`src/rtl/sm_sample_tx.sv`:
```
// Sample transmitter: buffers two's-complement samples in a small FIFO and emits them
// as sign-magnitude words framed by a square-wave strobe, flagging every 16th sample.
module sm_sample_tx #(
  parameter int HALF  = 5,
  parameter int DEPTH = 4
) (
  input  logic       clk,
  input  logic       res,
  input  logic [7:0] din,
  input  logic       din_vld,
  output logic       din_rdy,
  output logic [7:0] data_out,
  output logic       syn_out,
  output logic       frame_out,
  output logic       busy
);

  typedef enum logic [1:0] {S_IDLE, S_SETUP, S_HIGH, S_LOW} state_t;

  localparam logic [7:0] HIGH_LAST = 8'(HALF - 1);
  localparam logic [7:0] LOW_LAST  = 8'(HALF - 2);

  state_t     state, state_nx;
  logic [7:0] cnt, cnt_nx;
  logic [3:0] sample_idx;
  logic [7:0] mem [DEPTH];
  logic [2:0] wptr, rptr;
  logic       empty, full, push, pop;

  function automatic logic [7:0] to_sm(input logic [7:0] v);
    logic [7:0] neg;
    neg = ~v + 8'd1;
    if (!v[7])          return v;
    else if (v == 8'h80) return 8'hFF;
    else                return {1'b1, neg[6:0]};
  endfunction

  // The wrap bit distinguishes full from empty when the 2-bit addresses match.
  assign empty   = (wptr == rptr);
  assign full    = (wptr[1:0] == rptr[1:0]) && (wptr[2] != rptr[2]);
  assign din_rdy = !full;
  assign push    = din_vld && !full;
  assign busy    = (state != S_IDLE) || !empty;

  always_comb begin
    // NOTE: every output of this block gets a default first, so no path can infer a latch.
    state_nx = state;
    cnt_nx   = cnt;
    pop      = 1'b0;
    case (state)
      S_IDLE: begin
        if (!empty) begin
          pop      = 1'b1;
          state_nx = S_SETUP;
        end
      end
      S_SETUP: begin
        cnt_nx   = '0;
        state_nx = S_HIGH;
      end
      S_HIGH: begin
        if (cnt == HIGH_LAST) begin
          cnt_nx   = '0;
          state_nx = S_LOW;
        end else begin
          cnt_nx = cnt + 8'd1;
        end
      end
      S_LOW: begin
        if (cnt == LOW_LAST) begin
          cnt_nx = '0;
          if (!empty) begin
            pop      = 1'b1;
            state_nx = S_SETUP;
          end else begin
            state_nx = S_IDLE;
          end
        end else begin
          cnt_nx = cnt + 8'd1;
        end
      end
      default: state_nx = S_IDLE;
    endcase
  end

  // NOTE: all sequential state uses non-blocking assignments so every flop samples pre-edge values.
  always_ff @(posedge clk or negedge res) begin
    if (!res) begin
      state      <= S_IDLE;
      cnt        <= '0;
      sample_idx <= '0;
      wptr       <= '0;
      rptr       <= '0;
      data_out   <= '0;
      syn_out    <= 1'b0;
      frame_out  <= 1'b0;
    end else begin
      state     <= state_nx;
      cnt       <= cnt_nx;
      syn_out   <= (state_nx == S_HIGH);
      frame_out <= (state_nx == S_HIGH) && (sample_idx == 4'd15);
      if (state == S_HIGH && state_nx == S_LOW) sample_idx <= sample_idx + 4'd1;
      if (push) wptr <= wptr + 3'd1;
      if (pop) begin
        rptr     <= rptr + 3'd1;
        data_out <= to_sm(mem[rptr[1:0]]);
      end
    end
  end

  // NOTE: the storage array has no reset; resetting the pointers is enough to discard its contents.
  always_ff @(posedge clk) begin
    if (push) mem[wptr[1:0]] <= din;
  end

endmodule

```
`config.mk`:
```
export PLATFORM = asap7
export DESIGN_NAME = sm_sample_tx
export DESIGN_NICKNAME = d
export VERILOG_FILES = /design/src/rtl/sm_sample_tx.sv
export SDC_FILE = /design/constraint.sdc
export NUM_CORES = 1
export LEC_CHECK = 0
export ABC_AREA = 0
export BUFFER_PORTS_ARGS = -buffer_cell BUFx2_ASAP7_75t_R
export CORE_MARGIN = 1
export CORE_UTILIZATION = 55
export CORNER = BC
export DETAILED_ROUTE_END_ITERATION = 16
export PLACE_DENSITY = 0.78
export SLEW_MARGIN = 0
export SYNTH_ARGS = -nofsm -noshare
export SYNTH_HDL_FRONTEND = slang
export SYNTH_SLANG_ARGS = --single-unit
```
`constraint.sdc`:
```
# times in ps, capacitances in fF
create_clock -name clk -period 210 [get_ports clk]
set_clock_uncertainty 5 [all_clocks]
set_input_delay 0 -clock clk [delete_from_list [all_inputs] [get_ports clk]]
set_output_delay 0 -clock clk [all_outputs]
set_load 3 [all_outputs]
```
`asap7_excerpts/config.mk`:
```
# Excerpt of asap7/config.mk
# A value set with ?= is a default, which the design's own settings replace.
export DONT_USE_CELLS          = *x1p*_ASAP7* *xp*_ASAP7*
export DONT_USE_CELLS          += SDF* ICG*
export IO_PLACER_H             ?= M4
export IO_PLACER_V             ?= M5
export MIN_ROUTING_LAYER       ?= M2
export MIN_CLK_ROUTING_LAYER   ?= M4
export MAX_ROUTING_LAYER       ?= M7
```
`asap7_excerpts/tech.lef`:
```
# Excerpt of asap7/lef/asap7_tech_1x_201209.lef
LAYER M2
  TYPE ROUTING ;
  DIRECTION HORIZONTAL ;
  WIDTH 0.018 ;
  PITCH 0.045 0.036 ;
END M2
LAYER M3
  TYPE ROUTING ;
  DIRECTION VERTICAL ;
  PITCH 0.036 ;
  WIDTH 0.018 ;
END M3
LAYER M4
  TYPE ROUTING ;
  DIRECTION HORIZONTAL ;
  PITCH 0.048 ;
  WIDTH 0.024 ;
END M4
LAYER M5
  TYPE ROUTING ;
  DIRECTION VERTICAL ;
  PITCH 0.048 ;
  WIDTH 0.024 ;
END M5
LAYER M6
  TYPE ROUTING ;
  DIRECTION HORIZONTAL ;
  PITCH 0.064 ;
  WIDTH 0.032 ;
END M6
LAYER M7
  TYPE ROUTING ;
  DIRECTION VERTICAL ;
  PITCH 0.064 ;
  WIDTH 0.032 ;
  TYPE ROUTING ;
  DIRECTION VERTICAL ;
END M7
# Excerpt of asap7/lef/asap7sc7p5t_28_R_1x_220121a.lef
SITE asap7sc7p5t
  CLASS CORE ;
  SIZE 0.054 BY 0.270 ;
END asap7sc7p5t
```
`asap7_excerpts/setRC.tcl`:
```
# Excerpt of asap7/setRC.tcl
# kohm/um and fF/um, for estimates until the routed wires are extracted.
set_layer_rc -layer M2 -resistance 4.62311E-02 -capacitance 1.84542E-01
set_layer_rc -layer M3 -resistance 3.63251E-02 -capacitance 1.53955E-01
set_layer_rc -layer M4 -resistance 2.03083E-02 -capacitance 1.89434E-01
set_layer_rc -layer M5 -resistance 1.93005E-02 -capacitance 1.71593E-01
set_layer_rc -layer M6 -resistance 1.18619E-02 -capacitance 1.76146E-01
set_layer_rc -layer M7 -resistance 1.25311E-02 -capacitance 1.47030E-01
set_wire_rc -signal -resistance 3.23151E-02 -capacitance 1.73323E-01
set_wire_rc -clock -resistance 5.13971E-02 -capacitance 1.44549E-01
```
`asap7_excerpts/cells.lib`:
```
/* Excerpt of the cell library that the flow read, with its values unchanged. It holds, for a
   selection of cell families, the type with the most total area after synthesis of the first run.
   It also covers part of the worst setup path after layout of the first run. Some of that path's
   arcs have their delay table, with only the index points near the path's slews and loads. Of an
   arc's conditions, only those that set its delay on the path are kept. All files have the units
   and conditions of the first. Other cells, attributes and tables are omitted. */
/* asap7/lib/NLDM/asap7sc7p5t_INVBUF_RVT_FF_nldm_220122.lib.gz */
library (asap7sc7p5t_INVBUF_RVT_FF_nldm_211120) {
  delay_model : table_lookup;
  capacitive_load_unit (1,ff);
  leakage_power_unit : "1pW";
  time_unit : "1ps";
  voltage_unit : "1V";
  nom_temperature : 0;
  nom_voltage : 0.77;
  operating_conditions (PVT_0P77V_0C) {
    process : 1;
    temperature : 0;
    voltage : 0.77;
  }
  lu_table_template (delay_template_7x7_x1) {
    variable_1 : input_net_transition;
    variable_2 : total_output_net_capacitance;
  }
  cell (BUFx3_ASAP7_75t_R) {
    area : 0.08748;
    pin (Y) {
      direction : output;
      function : "A";
      timing () {
        related_pin : "A";
        timing_sense : positive_unate;
        timing_type : combinational;
        cell_rise (delay_template_7x7_x1) {
          index_1 ("20, 40");
          index_2 ("2.88, 5.76, 11.52, 23.04");
          values ( \
            "17.495, 20.3944, 25.6585, 35.9459", \
            "21.1285, 24.0605, 29.4169, 39.6587" \
          );
        }
      }
    }
    pin (A) {
      direction : input;
      capacitance : 0.693513;
    }
  }
}
/* asap7/lib/NLDM/asap7sc7p5t_OA_RVT_FF_nldm_211120.lib.gz */
library (asap7sc7p5t_OA_RVT_FF_nldm_211120) {
  lu_table_template (delay_template_7x7_x1) {
    variable_1 : input_net_transition;
    variable_2 : total_output_net_capacitance;
  }
  cell (OA211x2_ASAP7_75t_R) {
    area : 0.11664;
    pin (Y) {
      direction : output;
      function : "(A1 * B * C) + (A2 * B * C)";
      timing () {
        related_pin : "B";
        timing_sense : positive_unate;
        timing_type : combinational;
        when : "(A1 * A2 * C)";
        cell_fall (delay_template_7x7_x1) {
          index_1 ("5, 10");
          index_2 ("1.44, 2.88");
          values ( \
            "25.5709, 28.4498", \
            "27.1545, 30.0301" \
          );
        }
      }
    }
    pin (A1) {
      direction : input;
      capacitance : 0.541166;
    }
    pin (A2) {
      direction : input;
      capacitance : 0.570419;
    }
    pin (B) {
      direction : input;
      capacitance : 0.437017;
    }
    pin (C) {
      direction : input;
      capacitance : 0.447261;
    }
  }
  cell (OA21x2_ASAP7_75t_R) {
    area : 0.10206;
    leakage_power () {
      value : 118.393;
    }
    pin (Y) {
      direction : output;
      function : "(A1 * B) + (A2 * B)";
    }
    pin (A1) {
      direction : input;
      capacitance : 0.618357;
    }
    pin (A2) {
      direction : input;
      capacitance : 0.64849;
    }
    pin (B) {
      direction : input;
      capacitance : 0.636321;
    }
  }
}
/* asap7/lib/NLDM/asap7sc7p5t_SIMPLE_RVT_FF_nldm_211120.lib.gz */
library (asap7sc7p5t_SIMPLE_RVT_FF_nldm_250407) {
  lu_table_template (delay_template_7x7) {
    variable_1 : input_net_transition;
    variable_2 : total_output_net_capacitance;
  }
  cell (AND2x4_ASAP7_75t_R) {
    area : 0.1458;
    pin (Y) {
      direction : output;
      function : "(A * B)";
      timing () {
        related_pin : "B";
        timing_sense : positive_unate;
        timing_type : combinational;
        cell_fall (delay_template_7x7) {
          index_1 ("20, 40");
          index_2 ("2.88, 5.76, 11.52");
          values ( \
            "18.1853, 20.4022, 24.2237", \
            "22.8465, 25.1844, 29.1194" \
          );
        }
      }
    }
    pin (A) {
      direction : input;
      capacitance : 1.12829;
    }
    pin (B) {
      direction : input;
      capacitance : 1.0873;
    }
  }
  cell (NAND2x1_ASAP7_75t_R) {
    area : 0.08748;
    cell_leakage_power : 73.0228;
    leakage_power () {
      value : 73.0228;
    }
    pin (Y) {
      direction : output;
      function : "(!A) + (!B)";
      timing () {
        related_pin : "B";
        timing_sense : negative_unate;
        timing_type : combinational;
        cell_fall (delay_template_7x7) {
          index_1 ("10, 20, 40");
          index_2 ("0.72, 1.44, 2.88");
          values ( \
            "6.2146, 8.04685, 11.0664", \
            "7.52647, 9.95867, 13.8238", \
            "9.01385, 12.2779, 17.3905" \
          );
        }
      }
    }
    pin (A) {
      direction : input;
      capacitance : 1.07898;
    }
    pin (B) {
      direction : input;
      capacitance : 1.08055;
    }
  }
  cell (OR4x1_ASAP7_75t_R) {
    area : 0.10206;
    pin (Y) {
      direction : output;
      function : "(A) + (B) + (C) + (D)";
      timing () {
        related_pin : "C";
        timing_sense : positive_unate;
        timing_type : combinational;
        cell_fall (delay_template_7x7) {
          index_1 ("5, 10, 20, 40");
          index_2 ("1.44, 2.88");
          values ( \
            "27.8934, 32.5978", \
            "28.7735, 33.4832", \
            "30.5369, 35.2469", \
            "33.6204, 38.3894" \
          );
        }
      }
    }
    pin (A) {
      direction : input;
      capacitance : 0.65693;
    }
    pin (B) {
      direction : input;
      capacitance : 0.613645;
    }
    pin (C) {
      direction : input;
      capacitance : 0.612334;
    }
    pin (D) {
      direction : input;
      capacitance : 0.630443;
    }
  }
}
/* asap7/lib/NLDM/asap7sc7p5t_SEQ_RVT_FF_nldm_220123.lib */
library (asap7sc7p5t_SEQ_RVT_FF_nldm_220123) {
  lu_table_template (delay_template_7x7) {
    variable_1 : input_net_transition;
    variable_2 : total_output_net_capacitance;
  }
  cell (DFFASRHQNx1_ASAP7_75t_R) {
    area : 0.37908;
    leakage_power () {
      value : 190.671;
    }
    pin (QN) {
      direction : output;
      function : "IQN";
      timing () {
        related_pin : "CLK";
        timing_sense : non_unate;
        timing_type : rising_edge;
        cell_rise (delay_template_7x7) {
          index_1 ("10, 20, 40");
          index_2 ("2.88, 5.76");
          values ( \
            "47.8334, 57.5094", \
            "50.5411, 60.2201", \
            "54.4694, 64.1477" \
          );
        }
      }
    }
    pin (CLK) {
      direction : input;
      capacitance : 0.503152;
    }
    pin (D) {
      direction : input;
      capacitance : 0.623429;
    }
    pin (RESETN) {
      direction : input;
      capacitance : 0.802909;
    }
    pin (SETN) {
      direction : input;
      capacitance : 1.16446;
    }
    ff (IQN,IQNN) {
      clear : "!SETN";
      clocked_on : "CLK";
      next_state : "!D";
      preset : "!RESETN";
    }
  }
}
```
* Cells and area after synthesis of the first run, for the excerpt's cell types
** Cells by type
- DFFASRHQNx1 :: count 30, total area 11.372 um^2
- NAND2x1 :: count 34, total area 2.974 um^2
- OA21x2 :: count 27, total area 2.756 um^2
- OA211x2 :: count 18, total area 2.100 um^2
- OR4x1 :: count 9, total area 0.919 um^2
- AND2x4 :: count 2, total area 0.292 um^2
- BUFx3 :: count 3, total area 0.262 um^2
- types not in the excerpt (26) :: count 210, total area 25.267 um^2
- all cells :: count 333, total area 45.942 um^2

* Worst setup path after layout of the first run, arc by arc
Loads are pin plus wire capacitance. Wire resistance can move a delay away from a plain table lookup.
** Start of the path
- Path type :: register to register
- Launch clock arrival :: 46.2 ps
** Arc by arc
- DFFASRHQNx1 :: arc CLK->QN, edge in and out rise->rise, input wire delay 0.0 ps, input transition 26.0 ps, load capacitance 3.83 fF, arc delay 54.8 ps
- BUFx3 :: arc A->Y, edge in and out rise->rise, input wire delay 0.1 ps, input transition 33.6 ps, load capacitance 6.68 fF, arc delay 23.6 ps
- NAND2x1 :: arc B->Y, edge in and out rise->fall, input wire delay 0.4 ps, input transition 17.3 ps, load capacitance 0.53 fF, arc delay 6.6 ps
- OA211x2 :: arc B->Y, edge in and out fall->fall, input wire delay 0.0 ps, input transition 7.9 ps, load capacitance 1.51 fF, arc delay 26.6 ps
- OR4x1 :: arc C->Y, edge in and out fall->fall, input wire delay 0.1 ps, input transition 11.4 ps, load capacitance 1.64 fF, arc delay 29.6 ps
- OR5x1 :: arc D->Y, edge in and out fall->fall, input wire delay 0.2 ps, input transition 15.0 ps, load capacitance 2.65 fF, arc delay 40.2 ps
- AND2x4 :: arc B->Y, edge in and out fall->fall, input wire delay 0.2 ps, input transition 21.9 ps, load capacitance 3.47 fF, arc delay 19.0 ps
- AOI22x1 :: arc B1->Y, edge in and out fall->rise, input wire delay 0.2 ps, input transition 8.2 ps, load capacitance 0.78 fF, arc delay 10.3 ps
** End of the path
- Arrival time :: 258.2 ps
- Data required time :: 238.6 ps
- Slack :: -19.5 ps

==> out/metrics.csv, run 1 <==
metric,value,unit
share of the synthesized area in the top cell type,0.248,
total M4 wirelength after detailed routing,61,µm
placer's final routability congestion estimate,0.562,
run status,"complete, but fails checks",
share of power burned in combinational logic,0.566,
H-tree depth,3,
element type at the critical path end,flop,
ratio of cells with drive above 1 in the final layout,0.452,
clock slew at the register clock pins of the worst setup and hold paths,27,ps
max_slew headroom,0.670,
Final Hold Violating Endpoints,0,
cell internal pwr,2090,µW
number of setup violations in the final report,26,
total clock buffers created by CTS,9,
clock tree from TritonCTS,done,
maximum frequency from static timing analysis,4360,MHz
num ports,23,
overall global routing resource usage,0.0860,
number of nets in the layout,473,
worst-case clock buffer depth,2,
ratio of final minimum period to clock period,1.09,
# rows,33,
crit path max fanout,8,
Die W,11.1,µm
register area share after synthesis,0.451,
count of routing violations after the opening detailed-route iteration,73,
most numerous cell in the Yosys netlist,INVx1_ASAP7_75t_R,
combined area of all synthesized cells,45.9,µm²
sequential power share,0.288,
worst hold-check path type,input pin to async pin,
count of unresolved DRC violations after routing,0,
M3 wire length,435,µm
Post-Layout Cell Count,533,
Register-to-Register Path Depth,7,
Syn. warnings,1,
number of vias after detailed routing,3354,
Initial Utilization,0.568,
core footprint,80.8,µm²
wire length of the first global-routing pass,1.37,mm
final critical delay including setup and external delays,230,ps
DR pass1 iterations,4,
total gr overflow,0,
transition at the pin with the smallest max-transition slack,106,ps
count of input and output buffers,22,
number of sinks on the clock net,62,
number of distinct library cell variants in the gate-level netlist after synthesis,33,
Synth area leader,DFFASRHQNx1_ASAP7_75t_R,
max-capacitance violation count,0,
number of global-route vias before repair,2997,
startpoint of the worst register-to-register path,rptr[1]$_DFFE_PN0P_,
design area,59.7,µm²
share of total power consumed by net switching,0.360,
CP Data Required Time,239,ps
PD cells,54900,nW/µm²
post-layout total power,3280,µW
vertical die dimension,11.1,µm
Die ar.,124,µm²
worst r2r dst,data_out[3]$_DFFE_PN0P_,
Final Slew Violations,0,
violated checks,setup timing,
number of storage elements in the synthesis netlist,62,
synthesized area per cell,0.138,µm²
remaining antenna violation count after routing,0,
Skew-Pair Late Insertion Delay,47,ps
critical path data arrival time,258,ps
worst-case register-to-register setup slack,-20,ps
pin count of the biggest net entering global routing,31,
placed wire-length estimate after detailed placement,566,µm
number of diodes added for antenna fixing,0,
top post-synthesis cells by area,"DFFASRHQNx1_ASAP7_75t_R 25%, DFFHQNx1_ASAP7_75t_R 20%, NAND2x1_ASAP7_75t_R 6.5%",
leading cell types by count after synthesis,"45 x INVx1_ASAP7_75t_R, 34 x NAND2x1_ASAP7_75t_R, 32 x DFFHQNx1_ASAP7_75t_R, 30 x AO21x1_ASAP7_75t_R, 30 x DFFASRHQNx1_ASAP7_75t_R",
instance count after placement with tap cells included,466,
min setup slack post-route,-19.5,ps
M2 Wirelength,342,µm
type of origin of the critical path,flop,
cell chosen for the clock root,BUFx2_ASAP7_75t_R,
ratio of routed vias to standard cells,6.29,
timing startpoint of the critical path,rptr[1]$_DFFE_PN0P_,
fraction of registers with async set/reset,0.484,
category of the most critical setup path,flop to flop,
Static Leak,0.0359,µW
Wirelength per Cell,1.61,µm
overall routed net length,858,µm
count of mapped cells out of synthesis,333,
switching power total,1180,µW
area after detailed placement,52.3,µm²
clock network fraction of design power,0.146,
peak ir drop on the vdd network,0.0146,V
Critical Path End,data_out[3]$_DFFE_PN0P_,
Area Growth Syn to Fin,30.0,%
Synth Flop Type,DFFHQNx1_ASAP7_75t_R,
unrepaired setup endpoints after global routing,true,
[final cells by class]
cell class / instances / area (µm²)
clock buffer: 13 / 2.20
clock inverter: 3 / 0.277
fill: 384 / 21.1
inverter: 45 / 1.97
multi-input combinational: 213 / 22.9
sequential: 62 / 20.7
tap: 66 / 1.92
tie: 30 / 1.31
timing repair buffer: 101 / 8.37
[per-stage QoR]
stage / setup slack (ps) / hold slack (ps) / utilization / setup TNS (ps)
floorplan: -18.3 / -21.9 / - / -107
global placement: -12.1 / 13.2 / 0.647 / -175
detailed placement: -14.9 / 13.5 / 0.647 / -246
CTS: -18.4 / 4.78 / 0.727 / -105
global route: -23.2 / 1.78 / 0.739 / -287
finish: -19.5 / 0.933 / 0.739 / -152
[cells in the final DEF (no fill, tap or decap), drive strengths merged, types with 6 or more instances in the layout]
master     instances
BUF              114
INV               48
NAND2             36
DFFHQN            32
AO21              30
DFFASRHQN         30
TIEHI             30
OA21              27
OA211             18
AND3              16
NOR2              13
OR2               11
XNOR2             10
AND2              10
OR4                9
XOR2               6
OR3                6
[state kept, by name, indices dropped and copies added, names as in the netlist]
name        flops
mem            32
wptr            3
cnt             8
data_out        8
sample_idx      4
state           2
rptr            3
syn_out         1
frame_out       1
[cell families (layout without fill, tap and decap cells)]
logic type,count (synthesis),after routing,synth area share
compound gates,90,90,0.205
xor+xnor,16,16,0.0559
buf+inv,59,162,0.0733
flops,62,62,0.451
other cells,1,30,0.000952
simple gates,105,107,0.215
[what timing repair did]
action	4_1_cts	5_1_grt
gates cloned	2	2
hold buffers	40	0
hold endpoints to repair	64	0
setup endpoints to repair	32	34
resized for setup	10	11
pin swaps	6	9
setup buffers	2	5
[worst min path at each step]
stage / from / end / slack, ps / cells past startpoint
finish: res / cnt[6]$_DFFE_PN0P_ / 0.9 / 5
global route: res / cnt[6]$_DFFE_PN0P_ / 2 / 5
CTS: res / cnt[6]$_DFFE_PN0P_ / 5 / 5
detailed placement: res / cnt[6]$_DFFE_PN0P_ / 14 / 1
global placement: din_vld / wptr[0]$_DFFE_PN0P_ / 13 / 3
floorplan: res / cnt[0]$_DFFE_PN0P_ / -22 / 0
[layer usage]
metal,part of all wire,vias to the layer above,GRT usage
M5,0.022,0,0.0258
M1,-,1339,-
M4,0.071,17,0.0265
M3,0.51,127,0.170
M2,0.40,1871,0.198
M7,0,-,0
M6,0,0,0
[power by group through the flow]
stage               registers (µW)  logic [µW]  clock network (µW)
floorplan                      920        1460                   0
global placement               959        1660                   0
detailed placement             960        1690                   0
CTS                            943        1780                 478
global route                   955        1920                 494
finish                         945        1850                 477
[worst max-delay path: stages, from the launching register on]
cell	delay, ps
DFFASRHQNx1_ASAP7_75t_R	55
BUFx3_ASAP7_75t_R	24
NAND2x1_ASAP7_75t_R	7
OA211x2_ASAP7_75t_R	27
OR4x1_ASAP7_75t_R	30
OR5x1_ASAP7_75t_R	40
AND2x4_ASAP7_75t_R	19
AOI22x1_ASAP7_75t_R	10
Power figures use the tool's default switching activity.
==> run 2, diff against run 1 <==
--- a/config.mk
+++ b/config.mk
@@ -5,7 +5,7 @@
 export SDC_FILE = /design/constraint.sdc
 export NUM_CORES = 1
 export LEC_CHECK = 0
-export ABC_AREA = 0
+export ABC_AREA = 1
 export BUFFER_PORTS_ARGS = -buffer_cell BUFx2_ASAP7_75t_R
 export CORE_MARGIN = 1
 export CORE_UTILIZATION = 55
==> run 2 against run 1 <==
Against the previous run:
- the flow still finishes with violations (setup timing)
- wire length is 3.1% lower
- final cell count rose by 3.9%
- register-to-register slack improved by 12 ps
- utilization is 1.2 points lower
- largest cell class unchanged
==> out/metrics.csv, run 2 <==
metric,value,unit,change
run status,"complete, but fails checks",,
violated checks,setup timing,,
leading cell types by count after synthesis,"77 x NOR2x1_ASAP7_75t_R, 38 x INVx1_ASAP7_75t_R, 36 x AO21x1_ASAP7_75t_R, 32 x DFFHQNx1_ASAP7_75t_R, 30 x DFFASRHQNx1_ASAP7_75t_R",,
count of unresolved DRC violations after routing,0,,unchanged
Final Slew Violations,0,,unchanged
most frequent cells in the layout,"69 x BUFx2_ASAP7_75t_R, 68 x NOR2x1_ASAP7_75t_R, 38 x BUFx3_ASAP7_75t_R",,
overall global routing resource usage,0.0826,,-0.00338
vertical die dimension,11.3,µm,+1.5%
Initial Utilization,0.562,,-0.00678
count of input and output buffers,22,,unchanged
fraction of registers with async set/reset,0.484,,unchanged
peak ir drop on the vdd network,0.0129,V,-12%
max_slew headroom,0.709,,+0.0396
Final Core Density,0.726,,-0.0125
H-tree depth,3,,unchanged
fraction of the mapped netlist area in adder cells,0,,unchanged
top post-synthesis cells by area,"DFFASRHQNx1_ASAP7_75t_R 24%, DFFHQNx1_ASAP7_75t_R 20%, NOR2x1_ASAP7_75t_R 14%",,
worst-case clock buffer depth,2,,unchanged
share of the synthesized netlist area taken by xor and xnor gates,0.0508,,-0.00501
category of the most critical setup path,flop to flop,,
num ports,23,,unchanged
element type at the critical path end,flop,,
remaining antenna violation count after routing,0,,unchanged
number of storage elements in the synthesis netlist,62,,unchanged
register area share after synthesis,0.435,,-0.0157
transition at the pin with the smallest max-transition slack,93.0,ps,-12.7 ps
ratio of final minimum period to clock period,1.04,,-0.0561
startpoint of the worst register-to-register path,rptr[0]$_DFFE_PN0P_,,
count of mapped cells out of synthesis,342,,+2.7%
max-capacitance violation count,0,,unchanged
Syn. warnings,1,,unchanged
number of sinks on the clock net,62,,unchanged
max reg flops,32,,unchanged
total gr overflow,0,,unchanged
placed wire-length estimate after detailed placement,534,µm,-5.7%
Register-to-Register Path Depth,10,,+3
Synth Flop Type,DFFHQNx1_ASAP7_75t_R,,
simple-gate portion of the synthesized area,0.243,,+0.0290
ratio of cells with drive above 1 in the final layout,0.389,,-0.0629
# rows,34,,+3.0%
Critical Path End,data_out[3]$_DFFE_PN0P_,,
number of distinct library cell variants in the gate-level netlist after synthesis,34,,+3.0%
Static Leak,0.0350,µW,-2.4%
crit path max fanout,9,,+1
instance count after placement with tap cells included,485,,+4.1%
worst hold-check path type,input pin to async pin,,
post-synthesis compound-gate area fraction,0.187,,-0.0182
Synth area leader,DFFASRHQNx1_ASAP7_75t_R,,
synthesized area per cell,0.139,µm²,+0.89%
pin count of the biggest net entering global routing,31,,unchanged
most frequent standard cell in the layout excluding fill and tap cells,BUFx2_ASAP7_75t_R,,
placer's final routability congestion estimate,0.523,,-6.9%
number of global-route vias before repair,3046,,+1.6%
maximum frequency from static timing analysis,4590,MHz,+5.4%
min setup slack post-route,-7.73,ps,+11.8 ps
Final Hold Violating Endpoints,0,,unchanged
overall routed net length,831,µm,-3.1%
clock tree from TritonCTS,done,,
most numerous cell in the Yosys netlist,NOR2x1_ASAP7_75t_R,,
DR pass1 iterations,4,,unchanged
cell chosen for the clock root,BUFx2_ASAP7_75t_R,,
worst r2r dst,data_out[3]$_DFFE_PN0P_,,
Die W,11.3,µm,+1.5%
count of routing violations after the opening detailed-route iteration,44,,-40%
ratio of routed vias to standard cells,5.84,,-7.1%
Wirelength per Cell,1.50,µm,-6.8%
type of origin of the critical path,flop,,
core footprint,84.8,µm²,+4.9%
unrepaired setup endpoints after global routing,true,,
number of vias after detailed routing,3238,,-3.5%
dominant combinational cell family by area after synthesis,simple AND/OR/NAND/NOR gates,,
share of the synthesized area in the top cell type,0.239,,-0.00864
Die ar.,128,µm²,+3.0%
number of diodes added for antenna fixing,0,,unchanged
critical path data arrival time,246,ps,-12 ps
worst-case register-to-register setup slack,-8,ps,+12 ps
number of nets in the layout,492,,+4.0%
total clock buffers created by CTS,9,,unchanged
final critical delay including setup and external delays,218,ps,-11.8 ps
timing startpoint of the critical path,rptr[0]$_DFFE_PN0P_,,
combined area of all synthesized cells,47.6,µm²,+3.6%
wire length of the first global-routing pass,1.34,mm,-2.4%
Post-Layout Cell Count,554,,+3.9%
Skew-Pair Late Insertion Delay,47,ps,about the same
clock slew at the register clock pins of the worst setup and hold paths,28,ps,about the same
CP Data Required Time,238,ps,about the same
Area Growth Syn to Fin,29.3,%,
PD cells,52400,nW/µm²,-4.5%
number of setup violations in the final report,10,,-62%
run 2: cell types whose count changed after synthesis, sizes merged, moves of 10 or more:
cell   delta
NOR2     +66
NAND2    -19
OA21     -19
OA211    -18
OAI21    +14
AO21     +11
AOI21    +11
OR2      -10
run 2: cell families after synthesis:
family,after synthesis
simple gates,125
buf+inv,53
xor+xnor,15
flops,62
other cells,1
compound gates,86
run 2: where the power goes:
part / switching, µW / internal, µW / total [µW]
sequential: 179 / 775 / 954
combinational: 920 / 966 / 1890
clock: 188 / 200 / 388
run 2: critical path, cell delays in order, from the launching register on:
cell                     delay (ps)
DFFASRHQNx1_ASAP7_75t_R          61
INVx2_ASAP7_75t_R                14
BUFx6f_ASAP7_75t_R               18
NOR2x1_ASAP7_75t_R               11
NOR2x1_ASAP7_75t_R               10
NOR2x1_ASAP7_75t_R               16
INVx2_ASAP7_75t_R                10
NAND2x1_ASAP7_75t_R               9
NOR3x1_ASAP7_75t_R               12
AOI21x1_ASAP7_75t_R              21
AOI21x1_ASAP7_75t_R              13
run 2: worst min path at each step:
stage                      start             endpoint  slack [ps]  cells past startpoint
after floorplan              res   cnt[0]$_DFFE_PN0P_         -22                      0
after global placement    din[3]  mem[3][3]$_DFFE_PP_          13                      2
after detailed placement  din[4]  mem[0][4]$_DFFE_PP_          13                      2
after CTS                    res  rptr[0]$_DFFE_PN0P_           7                      5
after global routing      din[4]  mem[0][4]$_DFFE_PP_           6                      6
final                        res  rptr[0]$_DFFE_PN0P_           6                      5
run 2: area by class of cell:
cell class / instances / area [µm²]
sequential: 62 / 20.7
multi-input combinational: 226 / 23.9
timing repair buffer: 112 / 9.89
tap: 68 / 1.98
inverter: 40 / 1.82
tie: 30 / 1.31
clock buffer: 11 / 1.53
fill: 386 / 23.2
clock inverter: 5 / 0.437
run 2: what timing repair did:
item                                    in CTS  in global routing
endpoints found under the setup margin      12                 40
hold endpoints to repair                    64                  0
cloned                                       3                  4
setup buffers                                5                  3
hold buffers                                38                  0
pin swaps                                    7                  2
gates resized for setup                     14                 22
run 2: metrics by stage:
step                      total power (µW)  cell area, µm²  setup TNS, ps  setup WS, ps  hold slack, ps
after CTS                             3150            60.1          -75.6         -7.60            6.74
final                                 3230            61.6          -45.4         -7.73            6.25
after global placement                2660            54.1          -5.07        -0.997            12.9
after detailed placement              2680            54.1          -19.8         -4.49            13.1
after floorplan                       2390            49.2           -174         -9.75           -21.9
after global routing                  3330            61.6           -116         -14.6            5.97
run 2: layer usage:
metal / GRT usage / wire [µm] / share of wire
M7: 0 / 0 / 0
M6: 0 / 0 / 0
M5: 0.0318 / 25 / 0.030
M4: 0.0213 / 61 / 0.073
M3: 0.172 / 444 / 0.53
M2: 0.179 / 300 / 0.36
==> run 3, diff against run 2 <==
--- a/config.mk
+++ b/config.mk
@@ -7,11 +7,13 @@
 export LEC_CHECK = 0
 export ABC_AREA = 1
 export BUFFER_PORTS_ARGS = -buffer_cell BUFx2_ASAP7_75t_R
+export CELL_PAD_IN_SITES_DETAIL_PLACEMENT = 1
+export CELL_PAD_IN_SITES_GLOBAL_PLACEMENT = 2
 export CORE_MARGIN = 1
-export CORE_UTILIZATION = 55
+export CORE_UTILIZATION = 37
 export CORNER = BC
 export DETAILED_ROUTE_END_ITERATION = 16
-export PLACE_DENSITY = 0.78
+export PLACE_DENSITY_LB_ADDON = 0.1
 export SLEW_MARGIN = 0
 export SYNTH_ARGS = -nofsm -noshare
 export SYNTH_HDL_FRONTEND = slang
==> run 3 against run 2 <==
Against the previous run:
- the run still ends with setup timing unresolved
- clock power down 21%
- first-iteration DRC count fell by 16%
- via count fell by 1.1%
- combinational power about the same
- wire length increased by 13%
- count of clock-buffer cells in the layout up 1
- global-route usage decreased by 1.4 points
- critical path depth grew 2
- utilization decreased by 23 points
- power down 1.7%
- final cell count rose by 3.2%
- largest power group unchanged
==> out/metrics.csv, run 3 (same netlist as run 2, synthesis figures left out) <==
metric,value,unit,change
crit path max fanout,6,,-3
Static Leak,0.0345,µW,-1.6%
cell chosen for the clock root,BUFx4_ASAP7_75t_R,,
DR pass1 iterations,3,,-1
register area,20.7,µm²,unchanged
run status,"complete, but fails checks",,
post-layout total power,3170,µW,-1.7%
Fill cells,896,,+130%
ratio of final minimum period to clock period,1.03,,-0.00912
pin count of the biggest net entering global routing,31,,unchanged
Final Slew Violations,0,,unchanged
M2 Wirelength,380,µm,+27%
number of nets in the layout,496,,+0.81%
ratio of routed vias to standard cells,5.60,,-4.2%
count of unresolved DRC violations after routing,0,,unchanged
total gr overflow,0,,unchanged
count of input and output buffers,22,,unchanged
most frequent cells in the layout,"69 x NOR2x1_ASAP7_75t_R, 61 x BUFx2_ASAP7_75t_R, 43 x BUFx3_ASAP7_75t_R",,
Skew-Pair Late Insertion Delay,47,ps,about the same
type of origin of the critical path,flop,,
max-capacitance violation count,0,,unchanged
count of routing violations after the opening detailed-route iteration,37,,-16%
element type at the critical path end,flop,,
overall global routing resource usage,0.0687,,-0.0139
Initial Utilization,0.381,,-0.181
unrepaired setup endpoints after global routing,true,,
critical-path cell with the highest stage delay,DFFASRHQNx1_ASAP7_75t_R,,
peak ir drop on the vdd network,0.0155,V,+20%
most frequent standard cell in the layout excluding fill and tap cells,NOR2x1_ASAP7_75t_R,,
# rows,41,,+21%
worst hold slack across all endpoints,7.70,ps,+1.45 ps
M3 wire length,510,µm,+15%
total clock buffers created by CTS,9,,unchanged
transition at the pin with the smallest max-transition slack,115,ps,+21.6 ps
core footprint,125,µm²,+47%
remaining antenna violation count after routing,0,,unchanged
clock slew at the register clock pins of the worst setup and hold paths,17,ps,-11 ps
worst-case register-to-register setup slack,-6,ps,+2 ps
placed wire-length estimate after detailed placement,644,µm,+21%
violated checks,setup timing,,
Die W,13.3,µm,+18%
number of sinks on the clock net,62,,unchanged
critical path data arrival time,243,ps,-3 ps
number of global-route vias before repair,3260,,+7.0%
number of diodes added for antenna fixing,0,,unchanged
Die ar.,178,µm²,+39%
cell-by-cell trace of the critical path,BUFx3 -> INVx3 -> BUFx6f -> NOR2x1 -> NOR2x1 -> NOR2x1 -> NOR2x1 -> NAND2x1 -> NOR3x1 -> AOI21x1 -> BUFx6f -> AOI21x1,,
startpoint of the worst register-to-register path,rptr[0]$_DFFE_PN0P_,,
worst hold-check path type,input pin to async pin,,
num ports,23,,unchanged
number of setup violations in the final report,6,,-4
ratio of cells with drive above 1 in the final layout,0.392,,+0.00295
wire length of the first global-routing pass,1.52,mm,+14%
max reg flops,32,,unchanged
max_slew headroom,0.642,,-0.0674
total area of multi-input combinational cells,23.8,µm²,-0.24%
PD cells,51400,nW/µm²,-1.9%
CP Data Required Time,237,ps,about the same
number of vias after detailed routing,3203,,-1.1%
Final Hold Violating Endpoints,0,,unchanged
H-tree depth,3,,unchanged
vertical die dimension,13.3,µm,+18%
total M4 wirelength after detailed routing,25,µm,-59%
final critical delay including setup and external delays,216,ps,-1.91 ps
placer's final routability congestion estimate,0.515,,-1.6%
category of the most critical setup path,flop to flop,,
CP peak stage delay,44,ps,-16 ps
worst-case clock buffer depth,2,,unchanged
Most Frequent Cell on Critical Path,NOR2x1_ASAP7_75t_R,,
Register-to-Register Path Depth,12,,+2
Final Core Density,0.493,,-0.233
clock tree from TritonCTS,done,,
Wirelength per Cell,1.65,µm,+9.9%
min setup slack post-route,-5.82,ps,+1.91 ps
overall routed net length,943,µm,+13%
Area Growth Syn to Fin,29.5,%,
worst r2r dst,data_out[4]$_DFFE_PN0P_,,
maximum frequency from static timing analysis,4630,MHz,+0.89%
-- run 3: where the power goes --
| part | switching, µW | leakage (µW) | internal [µW] |
|---|---|---|---|
| registers | 175 | 0.00844 | 778 |
| clock network | 168 | 0.00110 | 140 |
| logic | 928 | 0.0249 | 982 |
-- run 3: metal layers --
metal / up-vias / share of wire / global-route usage
M1: 1341 / - / -
M2: 1777 / 0.40 / 0.139
M3: 60 / 0.54 / 0.153
M4: 25 / 0.027 / 0.0143
M5: 0 / 0.029 / 0.0271
M6: 0 / 0 / 0
M7: - / 0 / 0
-- run 3: cell type report --
class                           count  area share
Tie cell                           30      0.0213
Sequential cell                    62       0.336
Timing Repair Buffer              116       0.163
Tap cell                           82      0.0388
Multi-Input combinational cell    226       0.386
Inverter                           40      0.0298
Clock inverter                      4     0.00473
Clock buffer                       12      0.0199
-- run 3: metrics by stage --
step / setup TNS, ps / std cells / cell area [µm²] / worst slack, ps
after floorplan: -174 / 371 / 49.2 / -9.75
after CTS: -36.1 / 565 / 60.4 / -6.06
after global routing: -115 / 572 / 61.6 / -14.6
final: -33.8 / 572 / 61.6 / -5.82
after global placement: -34.3 / 505 / 55.1 / -3.52
after detailed placement: -94.2 / 505 / 55.1 / -7.43
-- run 3: worst max-delay path by stage --
stage | endpoint | from | slack (ps) | depth (start not counted)
after floorplan | wptr[2]$_DFFE_PN0P_ | rptr[1]$_DFFE_PN0P_ | -10 | 9
after global placement | data_out[5]$_DFFE_PN0P_ | rptr[0]$_DFFE_PN0P_ | -4 | 9
after detailed placement | data_out[5]$_DFFE_PN0P_ | rptr[0]$_DFFE_PN0P_ | -7 | 9
after CTS | data_out[1]$_DFFE_PN0P_ | rptr[0]$_DFFE_PN0P_ | -6 | 11
after global routing | data_out[1]$_DFFE_PN0P_ | rptr[0]$_DFFE_PN0P_ | -15 | 12
final | data_out[4]$_DFFE_PN0P_ | rptr[0]$_DFFE_PN0P_ | -6 | 12
-- run 3: what timing repair did --
item                                    CTS  global route
pin swaps                                 1            16
setup buffers                             3             6
endpoints found under the setup margin   30            20
gates cloned                              3             1
resized for setup                        13            13
hold buffers                             38             0
hold endpoints to repair                 64             0
-- run 3: worst max-delay path: cells and delay by family, from the launching register on --
| kind | cells | cell delay [ps] |
|---|---|---|
| compound gates | 2 | 20 |
| buf+inv | 4 | 60 |
| flops | 1 | 44 |
| simple gates | 6 | 67 |
